File: src/rtl/tape_pkg.sv
// Constants and FSM encoding shared by the tape-RAM reader and writer controllers.
package tape_pkg;

  localparam int unsigned TAPE_ADDR_W     = 7;
  localparam int unsigned TAPE_DATA_W     = 8;
  localparam int unsigned TAPE_LAST_ADDR  = 126;
  localparam logic [7:0]  TAPE_TERM       = 8'h00;
  localparam int unsigned TAPE_RD_LAT_MAX = 3;
  localparam int unsigned TAPE_CNT_W      = $clog2(TAPE_RD_LAT_MAX + 1);

  typedef enum logic [2:0] {
    IDLE    = 3'd0,
    FETCH   = 3'd1,
    WAIT    = 3'd2,
    PRESENT = 3'd3,
    DONE    = 3'd4
  } tape_state_e;

endpackage

File: src/rtl/ram_reader_if.sv
// RAM read port plus downstream valid/ready byte stream of the tape reader.
interface ram_reader_if #(
  parameter int unsigned ADDR_W = 7,
  parameter int unsigned DATA_W = 8
);

  logic [ADDR_W-1:0] ram_addr;
  logic              rden;
  logic [DATA_W-1:0] ram_q;
  logic [DATA_W-1:0] dout;
  logic              dout_valid;
  logic              dout_ready;

  modport master (
    output ram_addr, rden, dout, dout_valid,
    input  ram_q, dout_ready
  );

  modport slave (
    input  ram_addr, rden, dout, dout_valid,
    output ram_q, dout_ready
  );

endinterface

File: src/rtl/ram_reader_edge_detect.sv
// Registered rising-edge detector; rst_val sets the remembered level after reset.
module edge_detect (
  input  logic clk,
  input  logic reset,
  input  logic rst_val,
  input  logic din,
  output logic rise
);

  logic din_q;
  logic din_d;

  always_comb begin
    din_d = din;
  end

  always_ff @(posedge clk) begin
    if (!reset) begin
      din_q <= rst_val;
    end else begin
      din_q <= din_d;
    end
  end

  assign rise = din & ~din_q;

endmodule

File: src/rtl/ram_reader.sv
// Tape-RAM reader: walks the RAM from address 0 and streams bytes until the
// terminator or the last address, one valid/ready handshake per byte.
module ram_reader
  import tape_pkg::*;
#(
  parameter int unsigned        ADDR_W    = TAPE_ADDR_W,
  parameter int unsigned        DATA_W    = TAPE_DATA_W,
  parameter int unsigned        RD_LAT    = 1,
  parameter int unsigned        LAST_ADDR = TAPE_LAST_ADDR,
  parameter logic [DATA_W-1:0]  TERM      = DATA_W'(TAPE_TERM),
  parameter bit                 TERM_EN   = 1'b1
) (
  input  logic                clk,
  input  logic                reset,
  input  logic                start,
  ram_reader_if.master        bus,
  output logic                busy,
  output logic                done
);

  tape_state_e            state_q, state_d;
  logic [ADDR_W-1:0]      addr_q, addr_d;
  logic [TAPE_CNT_W-1:0]  cnt_q, cnt_d;
  logic [DATA_W-1:0]      dout_q, dout_d;
  logic                   start_rise;

  // Remembered level resets high so a button held through reset is not an edge.
  edge_detect u_start_edge (
    .clk     (clk),
    .reset   (reset),
    .rst_val (1'b1),
    .din     (start),
    .rise    (start_rise)
  );

  always_ff @(posedge clk) begin
    if (!reset) begin
      state_q <= IDLE;
      addr_q  <= '0;
      cnt_q   <= '0;
      dout_q  <= '0;
    end else begin
      state_q <= state_d;
      addr_q  <= addr_d;
      cnt_q   <= cnt_d;
      dout_q  <= dout_d;
    end
  end

  always_comb begin
    state_d = state_q;
    addr_d  = addr_q;
    cnt_d   = cnt_q;
    dout_d  = dout_q;
    case (state_q)
      IDLE, DONE: begin
        if (start_rise) begin
          state_d = FETCH;
          addr_d  = '0;
        end
      end
      FETCH: begin
        state_d = WAIT;
        cnt_d   = TAPE_CNT_W'(RD_LAT);
      end
      WAIT: begin
        // Counter reaching 1 marks the cycle in which ram_q is valid.
        if (cnt_q == TAPE_CNT_W'(1)) begin
          dout_d = bus.ram_q;
          if (TERM_EN && (bus.ram_q == TERM)) begin
            state_d = DONE;
          end else begin
            state_d = PRESENT;
          end
        end else begin
          cnt_d = cnt_q - TAPE_CNT_W'(1);
        end
      end
      PRESENT: begin
        if (bus.dout_ready) begin
          if (addr_q == ADDR_W'(LAST_ADDR)) begin
            state_d = DONE;
          end else begin
            addr_d  = addr_q + ADDR_W'(1);
            state_d = FETCH;
          end
        end
      end
      default: begin
        state_d = IDLE;
      end
    endcase
  end

  assign bus.ram_addr   = addr_q;
  assign bus.rden       = (state_q == FETCH);
  assign bus.dout       = dout_q;
  assign bus.dout_valid = (state_q == PRESENT);
  assign busy           = (state_q == FETCH) || (state_q == WAIT) || (state_q == PRESENT);
  assign done           = (state_q == DONE);

endmodule

File: src/flat_wrapper.sv
// flat-port wrapper written by rule: the top's interface ports become plain ports
module ram_reader_flat import tape_pkg::*;
#(
  parameter int unsigned        ADDR_W    = TAPE_ADDR_W,
  parameter int unsigned        DATA_W    = TAPE_DATA_W,
  parameter int unsigned        RD_LAT    = 1,
  parameter int unsigned        LAST_ADDR = TAPE_LAST_ADDR,
  parameter logic [DATA_W-1:0]  TERM      = DATA_W'(TAPE_TERM),
  parameter bit                 TERM_EN   = 1'b1
)
  (clk, reset, start, busy, done, bus_ram_addr, bus_rden, bus_dout, bus_dout_valid, bus_ram_q, bus_dout_ready);
  ram_reader_if #(.ADDR_W(ADDR_W), .DATA_W(DATA_W)) bus_i ();
  input  logic clk;
  input  logic reset;
  input  logic start;
  output logic busy;
  output logic done;
  output wire logic [$bits(bus_i.ram_addr)-1:0] bus_ram_addr;
  output wire logic [$bits(bus_i.rden)-1:0] bus_rden;
  output wire logic [$bits(bus_i.dout)-1:0] bus_dout;
  output wire logic [$bits(bus_i.dout_valid)-1:0] bus_dout_valid;
  input wire logic [$bits(bus_i.ram_q)-1:0] bus_ram_q;
  input wire logic [$bits(bus_i.dout_ready)-1:0] bus_dout_ready;
  assign bus_ram_addr = bus_i.ram_addr;
  assign bus_rden = bus_i.rden;
  assign bus_dout = bus_i.dout;
  assign bus_dout_valid = bus_i.dout_valid;
  assign bus_i.ram_q = bus_ram_q;
  assign bus_i.dout_ready = bus_dout_ready;
  ram_reader #(.ADDR_W(ADDR_W), .DATA_W(DATA_W), .RD_LAT(RD_LAT), .LAST_ADDR(LAST_ADDR), .TERM(TERM), .TERM_EN(TERM_EN)) u_core (.clk(clk), .reset(reset), .start(start), .bus(bus_i), .busy(busy), .done(done));
endmodule
File: config.mk
export PLATFORM = asap7
export DESIGN_NAME = ram_reader_flat
export DESIGN_NICKNAME = d
export VERILOG_FILES = /design/src/rtl/tape_pkg.sv /design/src/rtl/ram_reader_if.sv /design/src/rtl/ram_reader_edge_detect.sv /design/src/rtl/ram_reader.sv /design/src/flat_wrapper.sv
export SDC_FILE = /design/constraint.sdc
export NUM_CORES = 1
export LEC_CHECK = 0
export ABC_AREA = 1
export BUFFER_PORTS_ARGS = -buffer_cell BUFx2_ASAP7_75t_R
export CAP_MARGIN = 25
export CORE_ASPECT_RATIO = 0.5
export CORE_MARGIN = 1.5
export CORE_UTILIZATION = 45
export CORNER = TC
export DETAILED_ROUTE_END_ITERATION = 12
export GPL_TIMING_DRIVEN = 0
export PLACE_DENSITY = 0.83
export SYNTH_ARGS = -nofsm -noshare
export SYNTH_HDL_FRONTEND = slang
export SYNTH_HIERARCHICAL = 1
export SYNTH_MINIMUM_KEEP_SIZE = 0
export SYNTH_SLANG_ARGS = --single-unit
File: constraint.sdc
# times in ps, capacitances in fF
create_clock -name clk -period 245 [get_ports clk]
set_input_delay 24.5 -clock clk [delete_from_list [all_inputs] [get_ports clk]]
set_output_delay 24.5 -clock clk [all_outputs]
set_load 1 [all_outputs]
File: asap7_excerpts/config.mk
# Excerpt of asap7/config.mk
# The design's config.mk overrides what is set with ?=.
export DONT_USE_CELLS          = *x1p*_ASAP7* *xp*_ASAP7*
export DONT_USE_CELLS          += SDF* ICG*
export MIN_ROUTING_LAYER       ?= M2
export MIN_CLK_ROUTING_LAYER   ?= M4
export MAX_ROUTING_LAYER       ?= M7
File: asap7_excerpts/tech.lef
# Excerpt of asap7/lef/asap7_tech_1x_201209.lef
LAYER M2
  TYPE ROUTING ;
  DIRECTION HORIZONTAL ;
  WIDTH 0.018 ;
  PITCH 0.045 0.036 ;
END M2
LAYER M3
  TYPE ROUTING ;
  DIRECTION VERTICAL ;
  PITCH 0.036 ;
  WIDTH 0.018 ;
END M3
LAYER M4
  TYPE ROUTING ;
  DIRECTION HORIZONTAL ;
  PITCH 0.048 ;
  WIDTH 0.024 ;
END M4
LAYER M5
  TYPE ROUTING ;
  DIRECTION VERTICAL ;
  PITCH 0.048 ;
  WIDTH 0.024 ;
END M5
LAYER M6
  TYPE ROUTING ;
  DIRECTION HORIZONTAL ;
  PITCH 0.064 ;
  WIDTH 0.032 ;
END M6
LAYER M7
  TYPE ROUTING ;
  DIRECTION VERTICAL ;
  PITCH 0.064 ;
  WIDTH 0.032 ;
  TYPE ROUTING ;
  DIRECTION VERTICAL ;
END M7
# Excerpt of asap7/lef/asap7sc7p5t_28_R_1x_220121a.lef
SITE asap7sc7p5t
  CLASS CORE ;
  SIZE 0.054 BY 0.270 ;
END asap7sc7p5t
File: asap7_excerpts/setRC.tcl
# Excerpt of asap7/setRC.tcl
# Resistance in kohm and capacitance in fF, per um of wire. Final timing uses extracted values instead.
set_layer_rc -layer M2 -resistance 4.62311E-02 -capacitance 1.84542E-01
set_layer_rc -layer M3 -resistance 3.63251E-02 -capacitance 1.53955E-01
set_layer_rc -layer M4 -resistance 2.03083E-02 -capacitance 1.89434E-01
set_layer_rc -layer M5 -resistance 1.93005E-02 -capacitance 1.71593E-01
set_layer_rc -layer M6 -resistance 1.18619E-02 -capacitance 1.76146E-01
set_layer_rc -layer M7 -resistance 1.25311E-02 -capacitance 1.47030E-01
set_wire_rc -signal -resistance 3.23151E-02 -capacitance 1.73323E-01
set_wire_rc -clock -resistance 5.13971E-02 -capacitance 1.44549E-01
File: asap7_excerpts/cells.lib
/* Excerpt of the cell library that the flow read, with its values unchanged. Cells: for some kinds
   of gate, the type with the most instances after synthesis of the first run. It also covers part
   of the worst setup path after synthesis of the first run. Some of that path's arcs have their
   delay table, in full. Where several tables fit an arc's edges, the slowest sets its delay; tables
   that set no delay on this path are left out. All files have the units and conditions of the
   first. Everything else is left out. */
/* asap7/lib/NLDM/asap7sc7p5t_AO_RVT_TT_nldm_211120.lib.gz */
library (asap7sc7p5t_AO_RVT_TT_nldm_211120) {
  delay_model : table_lookup;
  capacitive_load_unit (1,ff);
  leakage_power_unit : "1pW";
  time_unit : "1ps";
  voltage_unit : "1V";
  nom_temperature : 25;
  nom_voltage : 0.7;
  operating_conditions (PVT_0P7V_25C) {
    process : 1;
    temperature : 25;
    voltage : 0.7;
  }
  lu_table_template (delay_template_7x7_x1) {
    variable_1 : input_net_transition;
    variable_2 : total_output_net_capacitance;
  }
  cell (AOI21x1_ASAP7_75t_R) {
    area : 0.11664;
    leakage_power () {
      value : 126.959;
    }
    pin (Y) {
      direction : output;
      function : "(!A1 * !B) + (!A2 * !B)";
      max_capacitance : 23.04;
      timing () {
        related_pin : "B";
        timing_sense : negative_unate;
        timing_type : combinational;
        when : "(A1 * !A2)";
        cell_rise (delay_template_7x7_x1) {
          index_1 ("5, 10, 20, 40, 80, 160, 320");
          index_2 ("0.36, 0.72, 1.44, 2.88, 5.76, 11.52, 23.04");
          values ( \
            "8.80199, 10.2761, 13.1697, 18.8431, 30.0584, 52.3643, 96.8933", \
            "10.3047, 11.7541, 14.7002, 20.4118, 31.6265, 53.9589, 98.4339", \
            "13.0771, 14.8806, 17.9231, 23.5692, 34.8207, 57.2122, 101.641", \
            "16.8376, 19.17, 23.2923, 30.0869, 41.5055, 63.7484, 108.211", \
            "21.7051, 24.8988, 30.3837, 39.5375, 54.1464, 77.5279, 121.396", \
            "28.1571, 32.4026, 39.7459, 52.1511, 71.3536, 102.296, 149.052", \
            "36.7224, 42.3474, 52.0501, 68.4358, 94.4841, 135.466, 197.9" \
          );
        }
      }
    }
    pin (A1) {
      direction : input;
      capacitance : 1.11252;
      rise_capacitance : 1.09883;
      fall_capacitance : 1.11252;
    }
    pin (A2) {
      direction : input;
      capacitance : 0.963289;
      rise_capacitance : 0.963289;
      fall_capacitance : 0.962465;
    }
    pin (B) {
      direction : input;
      capacitance : 1.13437;
      rise_capacitance : 1.13437;
      fall_capacitance : 1.1324;
    }
  }
}
/* asap7/lib/NLDM/asap7sc7p5t_INVBUF_RVT_TT_nldm_220122.lib.gz */
library (asap7sc7p5t_INVBUF_RVT_TT_nldm_211120) {
  cell (INVx1_ASAP7_75t_R) {
    area : 0.04374;
    leakage_power () {
      value : 51.1588;
    }
    pin (Y) {
      direction : output;
      function : "!A";
      max_capacitance : 46.08;
    }
    pin (A) {
      direction : input;
      capacitance : 0.619928;
      rise_capacitance : 0.619928;
      fall_capacitance : 0.619647;
    }
  }
}
/* asap7/lib/NLDM/asap7sc7p5t_SEQ_RVT_TT_nldm_220123.lib */
library (asap7sc7p5t_SEQ_RVT_TT_nldm_220123) {
  lu_table_template (delay_template_7x7) {
    variable_1 : input_net_transition;
    variable_2 : total_output_net_capacitance;
  }
  cell (DFFHQNx1_ASAP7_75t_R) {
    area : 0.2916;
    leakage_power () {
      value : 229.737;
    }
    pin (QN) {
      direction : output;
      function : "IQN";
      max_capacitance : 46.08;
      timing () {
        related_pin : "CLK";
        timing_sense : non_unate;
        timing_type : rising_edge;
        cell_rise (delay_template_7x7) {
          index_1 ("5, 10, 20, 40, 80, 160, 320");
          index_2 ("0.72, 1.44, 2.88, 5.76, 11.52, 23.04, 46.08");
          values ( \
            "46.8856, 51.7585, 59.6949, 73.0025, 96.6372, 142.289, 233.065", \
            "48.6113, 53.4897, 61.4278, 74.7336, 98.3684, 144.016, 234.801", \
            "51.8696, 56.7494, 64.6866, 77.9935, 101.628, 147.28, 238.056", \
            "57.2704, 62.1524, 70.0953, 83.3979, 107.046, 152.682, 243.462", \
            "64.7174, 69.5804, 77.5282, 90.8352, 114.478, 160.117, 250.894", \
            "74.8327, 79.7006, 87.6505, 100.964, 124.6, 170.263, 261.046", \
            "88.0252, 92.9301, 100.866, 114.184, 137.832, 183.475, 274.383" \
          );
        }
      }
    }
    pin (CLK) {
      direction : input;
      capacitance : 0.474736;
      rise_capacitance : 0.474467;
      fall_capacitance : 0.474736;
    }
    pin (D) {
      direction : input;
      capacitance : 0.558822;
      rise_capacitance : 0.558822;
      fall_capacitance : 0.555706;
    }
    ff (IQN,IQNN) {
      clocked_on : "CLK";
      next_state : "!D";
    }
  }
}
/* asap7/lib/NLDM/asap7sc7p5t_SIMPLE_RVT_TT_nldm_211120.lib.gz */
library (asap7sc7p5t_SIMPLE_RVT_TT_nldm_211120) {
  lu_table_template (delay_template_7x7_x1) {
    variable_1 : input_net_transition;
    variable_2 : total_output_net_capacitance;
  }
  cell (NOR2x2_ASAP7_75t_R) {
    area : 0.1458;
    pin (Y) {
      direction : output;
      function : "(!A * !B)";
      max_capacitance : 92.16;
      timing () {
        related_pin : "A";
        timing_sense : negative_unate;
        timing_type : combinational;
        cell_rise (delay_template_7x7_x1) {
          index_1 ("5, 10, 20, 40, 80, 160, 320");
          index_2 ("1.44, 2.88, 5.76, 11.52, 23.04, 46.08, 92.16");
          values ( \
            "9.42473, 12.3153, 18.0024, 29.2776, 51.7681, 96.7169, 186.599", \
            "10.9319, 13.8412, 19.5567, 30.8409, 53.3391, 98.3042, 188.183", \
            "13.3093, 16.5588, 22.3175, 33.6461, 56.1678, 101.148, 191.059", \
            "16.4824, 20.3832, 27.1956, 38.9716, 61.5099, 106.616, 196.553", \
            "20.5685, 25.7308, 34.2541, 48.2989, 72.3096, 117.356, 207.345", \
            "25.0246, 32.1889, 43.6669, 61.4673, 90.4907, 138.681, 228.939", \
            "29.5983, 39.4457, 55.1439, 79.2723, 115.73, 174.693, 270.315" \
          );
        }
      }
    }
    pin (A) {
      direction : input;
      capacitance : 1.93079;
      rise_capacitance : 1.86264;
      fall_capacitance : 1.93079;
    }
    pin (B) {
      direction : input;
      capacitance : 2.05083;
      rise_capacitance : 2.05083;
      fall_capacitance : 2.04352;
    }
  }
}
# Cells and area after synthesis of the first run, for the excerpt's cell types
[synth_cell_usage] lib_cell="INVx1" n=28 area_um2=1.225
[synth_cell_usage] lib_cell="AOI21x1" n=22 area_um2=2.566
[synth_cell_usage] lib_cell="DFFHQNx1" n=21 area_um2=6.124
[synth_cell_usage] lib_cell="NOR2x2" n=2 area_um2=0.292
[synth_cell_usage] lib_cell="types not in the excerpt (24)" n=103 area_um2=10.541
[synth_cell_usage] lib_cell="total" n=176 area_um2=20.747

# Worst setup path after synthesis of the first run, arc by arc
# No wires, ideal clock.
[synth_path_start] kind="register -> register" launch_clock_arrival_ps=0.0
[synth_arcs] lib_cell="DFFHQNx1" arc="CLK -> QN" edges="rise -> rise" in_slew_ps=0.0 fanout=6 load_fF=8.03 arc_delay_ps=80.6 out_arrival_ps=80.6
[synth_arcs] lib_cell="INVx2" arc="A -> Y" edges="rise -> fall" in_slew_ps=79.6 fanout=2 load_fF=3.07 arc_delay_ps=23.5 out_arrival_ps=104.1
[synth_arcs] lib_cell="NAND3x2" arc="B -> Y" edges="fall -> rise" in_slew_ps=26.9 fanout=5 load_fF=5.17 arc_delay_ps=28.1 out_arrival_ps=132.2
[synth_arcs] lib_cell="OAI21x1" arc="A2 -> Y" edges="rise -> fall" in_slew_ps=45.9 fanout=4 load_fF=4.13 arc_delay_ps=26.8 out_arrival_ps=159.0
[synth_arcs] lib_cell="AOI21x1" arc="B -> Y" edges="fall -> rise" in_slew_ps=35.0 fanout=7 load_fF=6.87 arc_delay_ps=44.1 out_arrival_ps=203.2
[synth_arcs] lib_cell="AOI21x1" arc="A2 -> Y" edges="rise -> fall" in_slew_ps=67.5 fanout=1 load_fF=1.93 arc_delay_ps=22.1 out_arrival_ps=225.3
[synth_arcs] lib_cell="NOR2x2" arc="A -> Y" edges="fall -> rise" in_slew_ps=26.1 fanout=1 load_fF=0.56 arc_delay_ps=12.2 out_arrival_ps=237.5
[synth_path_end] arrival_ps=237.5 required_time_ps=224.7 slack_ps=-12.7

==> results by group, run 1 <==
Status
  • Status: complete, no violations

Floorplan
  • Num rows: 17
  • Initial Util: 0.473
  • DIE AREA: slightly below 100 sq um
  • Die height: just under 8 microns
  • I/O pin count: 31
  • Core footprint: 43.9 sq um
  • Die span in x: between 10 and 15 microns

Placement
  • Post-DP HPWL: between 300 and 400 microns
  • Global placement routability congestion: approximately 0.54
  • # port buffers: 30
  • Inst Count DP: 240
  • Dpl cell area: approximately 24 sq um

STA
  • Clk_skew: 4.46 ps
  • Period utilisation layout: 0.979
  • Max Transition Viols Final: 0
  • Final setup fails: 0
  • Max Freq: around 4.2 GHz
  • Normalized max-slew margin: 0.817
  • Minimum clock period: 240 ps
  • Worst-margin pin slew: 58.7 ps
  • Hold Violations, Final: 0
  • Unrepaired setup endpoints after global routing: true

Worst setup path
  • Worst path slowest cell: DFFHQNx2
  • Worst setup EP type: flip-flop
  • CP most frequent cell: AOI21x1
  • CP Data Required Time: 280 ps
  • FF-to-FF Start: u_core/state_q[0]$_SDFFE_PN0P_
  • Worst reg2reg path depth: 7
  • Critical R2R Capture: u_core/bus.ram_addr[3]$_SDFFE_PN0P_
  • CP Cell Sequence: BUFx3, NOR3x2, OAI21x1, AOI21x1, BUFx6f, NAND2x1, AOI21x1
  • CP arrival: around 270 ps
  • Crit Path Class: reg2reg
  • R2r setup slk: slightly above 5 ps
  • Crit path max fanout: 8
  • Largest stage delay, worst path: a little under 80 ps
  • CP Launch Type: flip-flop

Hold path
  • HP Class: in2reg
  • Hold Crit Endpoint: u_core/bus.dout[5]$_SDFFE_PN0P_
  • Min-Delay Path Depth: 4
  • Hold Crit Start: bus_ram_q[5]

Global route
  • Largest net degree at the start of global routing: 17
  • Grt ovf: 0
  • GR Util All Layers: 0.0494
  • Vias in the first global route: about 1500
  • Global-route wire length before repair: 636 microns

Job
  • MaxCap Viol Count: 0

Drt
  • Total iterations of the first detailed-routing run: 4
  • Routed Antenna Nets: 0
  • First DRT Iteration DRCs: 26
  • DRC viols: 0
  • Routed vias/inst: between 5 and 6
  • WL M4: approximately 32 microns
  • M3 Wirelength: 195 microns
  • DR WL/cell: between 1.5 and 2 microns
  • Drt total wl: between 300 and 400 microns
  • DRT M2 WL: between 100 and 150 microns
  • Vias: 1515

Yosys
  • Main combinational cell family by area after synthesis: simple AND/OR/NAND/NOR gates
  • Netlist cell types: 28
  • Area share of fa/ha/maj cells after synthesis: 0
  • Post-synthesis async set-or-reset flop share: 0
  • Yosys reg bits: 21
  • Syn_nets: approximately 190
  • Cells after Synth: ~180
  • Post-synthesis sequential area ratio: 0.295
  • YS warnings: 34
  • Post-synthesis compound-gate area fraction: 0.273
  • Simple-Gate Fraction of Synth Area: 0.310
  • Ys flop type: DFFHQNx1
  • Area share of xor/xnor cells in the synthesized design: 0.00773
  • Mapped Area: between 20 and 25 sq um
  • Post-Syn Area per Cell: between 0.1 and 0.15 sq um

Finish
  • Final non-filler cell total: between 200 and 300
  • Core Util, Final: 0.586
  • Most frequent cells in the layout: BUFx2 (39), INVx1 (28), AOI21x1 (22), NAND2x1 (20)
  • Share of cells above drive strength 1: 0.413
  • Commonest non-fill, non-tap cell in the layout: BUFx2
  • Area grow syn2layout: 24.0%
  • Number of diodes: 0
  • Final #Nets: roughly 240
  • Final instance area: between 20 and 30 sq um

Clock network
  • Worst skew pair latency: around 49 ps
  • Worst-path clk slew: around 37 ps
  • CTS root buf: BUFx2
  • CTS tree: done
  • CTS Buffer Depth: 2
  • Clock buffers created by TritonCTS: 3
  • CTS H-tree depth: 1
  • Clk sinks: 21

Pwr
  • Cell area power density: roughly 18000 nW/um^2
  • Max IR drop VDD: roughly 4.4 mV
  • Leakage power: around 23 nW
-- how the worst max path moves through the flow --
stage                                         startpoint                                  end  slack [ps]
after global placement    u_core/state_q[0]$_SDFFE_PN0P_  u_core/bus.ram_addr[5]$_SDFFE_PN0P_         -19
after floorplan           u_core/state_q[0]$_SDFFE_PN0P_  u_core/bus.ram_addr[5]$_SDFFE_PN0P_          -4
after global routing      u_core/state_q[0]$_SDFFE_PN0P_  u_core/bus.ram_addr[3]$_SDFFE_PN0P_          -2
after detailed placement  u_core/state_q[0]$_SDFFE_PN0P_  u_core/bus.ram_addr[5]$_SDFFE_PN0P_         -20
after CTS                 u_core/state_q[0]$_SDFFE_PN0P_       u_core/state_q[2]$_SDFFE_PN0P_         0.5
final                     u_core/state_q[0]$_SDFFE_PN0P_  u_core/bus.ram_addr[3]$_SDFFE_PN0P_           5
-- metal layers --
metal,part of all wire,global-route usage
M7,0,0
M6,0,0
M4,0.081,0.0213
M5,0.048,0.0141
M3,0.50,0.112
M2,0.37,0.0920
-- layout make-up --
class	count	area, sq um
tap	34	0.991
inverter	36	1.75
fill	232	18.2
buffer	5	0.496
timing repair buffer	43	3.40
tie	1	0.0437
sequential	21	6.17
multi-input combinational	113	12.6
clock buffer	4	0.292
-- per-stage QoR --
| stage | TNS, ps | hold slack (ps) | worst slack (ps) | power, mW |
|---|---|---|---|---|
| floorplan | -4.82 | 32.7 | -3.77 | 0.323 |
| global placement | -116 | 54.1 | -19.5 | 0.356 |
| detailed placement | -141 | 54.8 | -19.7 | 0.358 |
| CTS | 0 | 3.27 | 0.483 | 0.435 |
| global route | -3.15 | 3.88 | -2.37 | 0.471 |
| finish | 0 | 5.14 | 5.10 | 0.456 |
-- power by group --
group          switching, mW  leakage, nW  internal [mW]
Clock                 0.0320        0.273         0.0167
Sequential            0.0151         4.80          0.130
Combinational          0.151         17.9          0.112
-- worst max-delay path: cells and delay by family (launching register included) --
kind,cells,cell delay [ps]
buffers and inverters,2,52
flip-flops,1,77
AO/OA/AOI/OAI,3,54
AND/OR/NAND/NOR,2,38
-- cell usage after synthesis, types with 2 or more instances --
cell | number | area, sq um
OAI21x1 | 13 | 1.52
NOR2x2 | 2 | 0.292
AO21x1 | 3 | 0.262
NAND3x1 | 2 | 0.321
AOI21x1 | 22 | 2.57
AND3x1 | 3 | 0.262
AND2x2 | 3 | 0.262
NOR2x1 | 18 | 1.57
BUFx3 | 3 | 0.262
DFFHQNx1 | 21 | 6.12
NOR3x1 | 2 | 0.321
NAND2x2 | 3 | 0.437
NAND2x1 | 21 | 1.84
BUFx2 | 2 | 0.146
INVx1 | 28 | 1.22
INVx2 | 6 | 0.350
OA21x2 | 13 | 1.33
-- cells by family after synthesis --
group	count (synthesis)
compound gates	51
xor+xnor	1
buf+inv	42
flops	21
other cells	1
simple gates	60
-- flip-flops by register name, summed over array words and instances (netlist names) --
register and cells:
u_core/bus.dout 8, u_core/bus.ram_addr 7, u_core/cnt_q 2, u_core/state_q 3
u_core/u_start_edge/din_q 1
-- repair_timing --
item                                    CTS  global route
endpoints found under the setup margin   16            17
hold buffers                              3             0
hold endpoints to repair                  1             0
cloned                                    0             1
setup buffers                             7             3
pin swaps                                 2             2
resized for setup                         2             3
Note: power is estimated with default switching activity, not from simulation.
==> run 2: changes to the inputs <==
Settings changed: SETUP_SLACK_MARGIN from default to 20.0.
==> results by group, run 2 (synthesis results as in run 1) <==
Drt
  • Routed vias/inst: 6.00 (+1.8%)
  • DRT M2 WL: 160 microns (+10%)
  • DRC viols: 0 (unchanged)
  • First DRT Iteration DRCs: 5 (-81%)
  • M3 Wirelength: 211 microns (+8.2%)
  • Total iterations of the first detailed-routing run: 2 (-2)
  • DR WL/cell: 1.55 microns (+1.4%)
  • Vias: 1615 (+6.6%)
  • Routed Antenna Nets: 0 (unchanged)
  • WL M4: 25 microns (-22%)
  • Drt total wl: 417 microns (+6.1%)

Global route
  • Largest net degree at the start of global routing: 13 (-4)
  • Global-route wire length before repair: 698 microns (+9.7%)
  • GR Util All Layers: 0.0530 (+0.00366)
  • Vias in the first global route: 1624 (+10%)
  • Grt ovf: 0 (unchanged)

Placement
  • Inst Count DP: 240 (unchanged)
  • Post-DP HPWL: 299 microns (-0.33%)
  • Global placement routability congestion: 0.523 (-2.2%)
  • # port buffers: 30 (unchanged)

Floorplan
  • Die span in x: 12.6 microns (unchanged)
  • I/O pin count: 31 (unchanged)
  • Die height: 7.80 microns (unchanged)
  • DIE AREA: 98.3 sq um (unchanged)
  • Num rows: 17 (unchanged)
  • Core footprint: 43.9 sq um (unchanged)
  • Initial Util: 0.473 (unchanged)

Clock network
  • Clk sinks: 21 (unchanged)
  • CTS Buffer Depth: 2 (unchanged)
  • CTS tree: done
  • CTS H-tree depth: 1 (unchanged)
  • Clock buffers created by TritonCTS: 3 (unchanged)
  • Worst-path clk slew: 40 ps (+2 ps)
  • Worst skew pair latency: 49 ps (about the same)
  • CTS root buf: BUFx2

STA
  • Minimum clock period: 241 ps (+0.843 ps)
  • Normalized max-slew margin: 0.803 (-0.0140)
  • Fin Setup TNS: 0 ps (unchanged)
  • Max Freq: 4.15 GHz (-0.35%)
  • Period utilisation layout: 0.983 (+0.00344)
  • Hold Violations, Final: 0 (unchanged)
  • Final setup fails: 0 (unchanged)
  • Unrepaired setup endpoints after global routing: true
  • Clk_skew: 4.55 ps (+0.0875 ps)
  • WHS: 4.01 ps (-1.13 ps)
  • Max Transition Viols Final: 0 (unchanged)
  • Worst-margin pin slew: 63.2 ps (+4.49 ps)

Pwr
  • Max IR drop VDD: 5.33 mV (+21%)
  • Cell area power density: 18500 nW/um^2 (+4.2%)
  • Leakage power: 27.0 nW (+18%)

Hold path
  • HP Class: in2reg
  • Min-Delay Path Depth: 4 (unchanged)
  • Hold Crit Start: bus_ram_q[5]

Finish
  • Max reg flops: 8 (unchanged)
  • Final #Nets: 248 (+5.1%)
  • Final non-filler cell total: 269 (+4.7%)
  • Most frequent cells in the layout: BUFx2 (35), INVx1 (27), AOI21x1 (22), BUFx3 (20), NAND2x1 (19)
  • Fillcell total: 209 (-9.9%)
  • Area grow syn2layout: 32.3%
  • Register Area: 6.17 sq um (unchanged)
  • Area of the multi-input gates: 12.6 sq um (+0.23%)
  • Number of diodes: 0 (unchanged)
  • Commonest non-fill, non-tap cell in the layout: BUFx2
  • Share of cells above drive strength 1: 0.460 (+0.0470)

Worst setup path
  • FF-to-FF Start: u_core/state_q[0]$_SDFFE_PN0P_
  • Crit Path Class: reg2out
  • CP Data Required Time: 221 ps (-60 ps)
  • CP arrival: 216 ps (-59 ps)
  • CP Launch Type: flip-flop
  • Worst reg2reg path depth: 6 (-1)
  • Worst setup EP type: output port
  • CP Launch Point: u_core/state_q[1]$_SDFFE_PN0P_
  • Crit path max fanout: 5 (-3)

Job
  • MaxCap Viol Count: 0 (unchanged)

Status
  • Status: complete, no violations
[run 2: layout make-up]
class / instances / area share
multi-input cells: 112 / 0.459
flip-flops and latches: 21 / 0.225
repair buffers: 55 / 0.174
inverters: 36 / 0.0653
well taps: 34 / 0.0361
plain buffers: 6 / 0.0234
clock buffers: 4 / 0.0154
tie cells: 1 / 0.00159
[run 2: path summary, 6_finish.rpt]
kind | slack, ps | end
setup / recovery | 4 | bus_rden
hold / removal | 4 | u_core/bus.dout[5]$_SDFFE_PN0P_
setup reg to reg | 6 | u_core/bus.dout[7]$_SDFFE_PN0P_
hold reg to reg | 65 | u_core/bus.dout[5]$_SDFFE_PN0P_
[run 2: worst max-delay path, cell delays in order, from the launching register on]
cell	delay, ps
DFFHQNx2	90
BUFx3	30
AND3x4	26
BUFx2	20
[run 2: power by group]
part	leakage (nW)	total (mW)	internal [mW]	switching [mW]
registers	4.80	0.150	0.130	0.0202
logic	21.7	0.294	0.138	0.156
clock network	0.512	0.0637	0.0298	0.0339
total	27.0	0.508	0.298	0.210
[run 2: layer usage]
metal  vias up  global-route usage  part of all wire
M6           0                   0                 0
M2         859               0.103              0.38
M5           0              0.0136             0.048
M1         664                   -                 -
M7           -                   0                 0
M4          21              0.0181             0.060
M3          71               0.121              0.51
[run 2: per-stage QoR]
stage          setup slack, ps   util  cell area (sq um)  total power, mW
2_1_floorplan             1.88      -               20.9            0.326
3_3_place_gp             -15.1  0.549               24.1            0.360
3_5_place_dp             -17.1  0.549               24.1            0.363
4_1_cts                   1.81  0.608               26.7            0.473
5_1_grt                 -0.609  0.626               27.5            0.523
6_report                  4.26  0.626               27.5            0.508
[run 2: what timing repair did]
item	in CTS	in global routing
gates cloned	1	0
hold buffers	3	0
pin swaps	18	7
endpoints found under the hold margin	1	0
setup buffers	15	6
resized for setup	11	4
setup endpoints to repair	22	23
==> run 3: changes to the inputs <==
Settings changed: ABC_AREA 1 to default, PLACE_DENSITY 0.83 to 0.84.
==> results by group, run 3 <==
Status
  • Status: complete, but fails checks
  • Failing checks: negative setup slack

Global route
  • Grt ovf: 0 (unchanged)
  • Vias in the first global route: 1313 (-19%)
  • Largest net degree at the start of global routing: 14 (+1)
  • GR Util All Layers: 0.0523 (-0.000707)
  • Global-route wire length before repair: 577 microns (-17%)

Pwr
  • Clock power share: 0.213 (+0.088)
  • Register share of total power: 0.348 (+0.052)
  • Sw Ratio: 0.325 (-0.0881)
  • Cell area power density: 18800 nW/um^2 (+1.9%)
  • Leakage power: 22.7 nW (-16%)
  • Logic pwr share: 0.439 (-0.139)
  • Pint: 0.280 mW (-5.8%)
  • Max IR drop VDD: 5.38 mV (+0.89%)
  • Psw: 0.135 mW (-36%)

Drt
  • Vias: 1460 (-9.6%)
  • DRC viols: 0 (unchanged)
  • DR WL/cell: 1.64 microns (+5.9%)
  • Routed vias/inst: 6.64 (+11%)
  • Routed Antenna Nets: 0 (unchanged)
  • First DRT Iteration DRCs: 32 (+27)
  • Total iterations of the first detailed-routing run: 4 (+2)
  • Drt total wl: 361 microns (-13%)

Hold path
  • Hold Crit Start: reset
  • HP Class: in2reg

Finish
  • Max reg flops: 8 (unchanged)
  • Core Util, Final: 0.634 (+0.00859)
  • Final non-filler cell total: 220 (-18%)
  • Final #Nets: 203 (-18%)
  • Most frequent cells in the layout: BUFx2 (39), INVx1 (22), DFFHQNx1 (20), BUFx3 (14), OA211x2 (14)
  • Fillcell total: 187 (-11%)
  • Number of diodes: 0 (unchanged)
  • Share of cells above drive strength 1: 0.500 (+0.0404)
  • Commonest non-fill, non-tap cell in the layout: BUFx2
  • Area grow syn2layout: 32.3% (about the same)

STA
  • Worst-margin pin slew: 59.5 ps (-3.62 ps)
  • Hold Violations, Final: 0 (unchanged)
  • Clk_skew: 4.85 ps (+0.297 ps)
  • Unrepaired setup endpoints after global routing: true
  • Normalized max-slew margin: 0.814 (+0.0113)
  • Worst setup margin: -2.74 ps (-7.00 ps)
  • Final setup fails: 4 (+4)
  • Max Transition Viols Final: 0 (unchanged)
  • Period utilisation layout: 1.01 (+0.0286)
  • Max Freq: 4.04 GHz (-2.8%)
  • Minimum clock period: 248 ps (+7.00 ps)

Yosys
  • Ys flop type: DFFHQNx1
  • Synth top area cells: DFFHQNx1 (37%), OA211x2 (9.8%), AO21x1 (6.3%), INVx1 (5.8%), OR4x1 (4.3%)
  • Top cells by count, synth: INVx1 (22), DFFHQNx1 (21), OA211x2 (14), AO21x1 (12), AND2x2 (8)
  • Netlist cell types: 29 (+3.6%)
  • Post-synth top area share: 0.367 (+0.0720)
  • YS warnings: 34 (unchanged)
  • Yosys reg bits: 21 (unchanged)
  • Post-synthesis async set-or-reset flop share: 0 (unchanged)
  • Syn_nets: 150 (-20%)
  • Mapped Area: 16.7 sq um (-20%)
  • Post-synthesis sequential area ratio: 0.367 (+0.0720)
  • Cells after Synth: 138 (-22%)
  • Post-Syn Area per Cell: 0.121 sq um (+2.5%)
  • Cell with the most instances after synthesis: INVx1
  • Post-synth top area cell: DFFHQNx1

Worst setup path
  • Critical Path End: u_core/bus.ram_addr[6]$_SDFFE_PN0P_
  • Worst setup EP type: flip-flop
  • Crit Path Class: reg2reg
  • Critical R2R Capture: u_core/bus.ram_addr[6]$_SDFFE_PN0P_
  • Crit path max fanout: 6 (+1)
  • CP Data Required Time: 280 ps (+60 ps)
  • CP arrival: 283 ps (+67 ps)
  • Worst reg2reg path depth: 6 (unchanged)
  • CP Launch Point: u_core/state_q[1]$_SDFFE_PN0P_
  • R2r setup slk: -3 ps (-8 ps)
  • CP Launch Type: flip-flop
  • FF-to-FF Start: u_core/state_q[1]$_SDFFE_PN0P_

Clock network
  • Worst-path clk slew: 42 ps (+2 ps)
  • CTS Buffer Depth: 2 (unchanged)
  • CTS H-tree depth: 1 (unchanged)
  • Worst skew pair latency: 50 ps (about the same)
  • Clk sinks: 21 (unchanged)
  • Clock buffers created by TritonCTS: 3 (unchanged)
  • CTS root buf: BUFx2
  • CTS tree: done

Job
  • MaxCap Viol Count: 0 (unchanged)

Placement
  • Global placement routability congestion: 0.522 (-0.21%)
  • # port buffers: 30 (unchanged)
  • Post-DP HPWL: 256 microns (-15%)
  • Inst Count DP: 198 (-18%)

Floorplan
  • Die span in x: 11.6 microns (-7.9%)
  • I/O pin count: 31 (unchanged)
  • DIE AREA: 84.8 sq um (-14%)
  • Num rows: 15 (-2)
  • Initial Util: 0.480 (+0.00677)
  • Core footprint: 34.8 sq um (-21%)
  • Die height: 7.31 microns (-6.4%)
==> run 3: power groups by stage <==
| stage | Clock (mW) | Sequential [mW] | Combinational [mW] |
|---|---|---|---|
| finish | 0.0883 | 0.145 | 0.183 |
| global route | 0.0911 | 0.146 | 0.190 |
| CTS | 0.0883 | 0.144 | 0.178 |
| detailed placement | 0 | 0.150 | 0.160 |
| global placement | 0 | 0.150 | 0.158 |
| floorplan | 0 | 0.149 | 0.129 |
==> run 3: area by class of cell <==
type,instances,area (sq um),share of cell area
Multi-Input combinational cell,86,8.94,0.405
Sequential cell,21,6.14,0.278
Timing Repair Buffer,48,3.76,0.171
Inverter,25,1.15,0.0522
Tap cell,30,0.875,0.0397
Clock buffer,4,0.656,0.0297
Buffer,5,0.496,0.0225
Tie cell,1,0.0437,0.00198
==> run 3: cells by family after synthesis <==
logic type | synth area share
simple gates | 0.223
compound gates | 0.312
flops | 0.367
buf+inv | 0.0953
other cells | 0.00262
==> run 3: worst min path at each step <==
| stage | end | depth (start not counted) |
|---|---|---|
| after floorplan | u_core/bus.ram_addr[4]$_SDFFE_PN0P_ | 2 |
| after global placement | u_core/bus.ram_addr[2]$_SDFFE_PN0P_ | 1 |
| after detailed placement | u_core/bus.dout[1]$_SDFFE_PN0P_ | 2 |
| after CTS | u_core/bus.dout[3]$_SDFFE_PN0P_ | 2 |
| after global routing | u_core/bus.ram_addr[4]$_SDFFE_PN0P_ | 3 |
| final | u_core/bus.ram_addr[4]$_SDFFE_PN0P_ | 3 |
==> run 3: what timing repair did <==
| item | CTS | global route |
|---|---|---|
| setup endpoints to repair | 21 | 22 |
| pin swaps | 9 | 10 |
| endpoints found under the hold margin | 2 | 6 |
| setup buffers | 10 | 0 |
| hold buffers | 2 | 6 |
| gates resized for setup | 7 | 3 |
==> run 3: routing by layer <==
layer	vias to the layer above	wire [microns]	GRT usage
M1	582	-	-
M2	785	145	0.109
M3	74	175	0.102
M4	19	24	0.0216
M5	0	16	0.0224
M6	0	0	0
M7	-	0	0
==> run 3: worst max-delay path: stages, from the launching register on <==
cell and delay, ps:
DFFHQNx1 78, NAND2x1 24, OR2x2 32, OA211x2 38, AO21x1 25, BUFx6f 22
AOI22x1 14
==> run 3: metrics by stage <==
stage | instance area [sq um] | setup TNS, ps | hold WS [ps] | worst slack (ps) | total power [mW]
detailed placement | 19.7 | -130 | 61.7 | -22.9 | 0.310
finish | 22.1 | -6.25 | 3.82 | -2.74 | 0.416
floorplan | 16.7 | -79.4 | 29.9 | -14.4 | 0.277
global route | 22.1 | -44.6 | 3.79 | -9.37 | 0.427
global placement | 19.7 | -134 | 60.7 | -23.5 | 0.308
CTS | 21.6 | -1.82 | 0.332 | -1.37 | 0.411
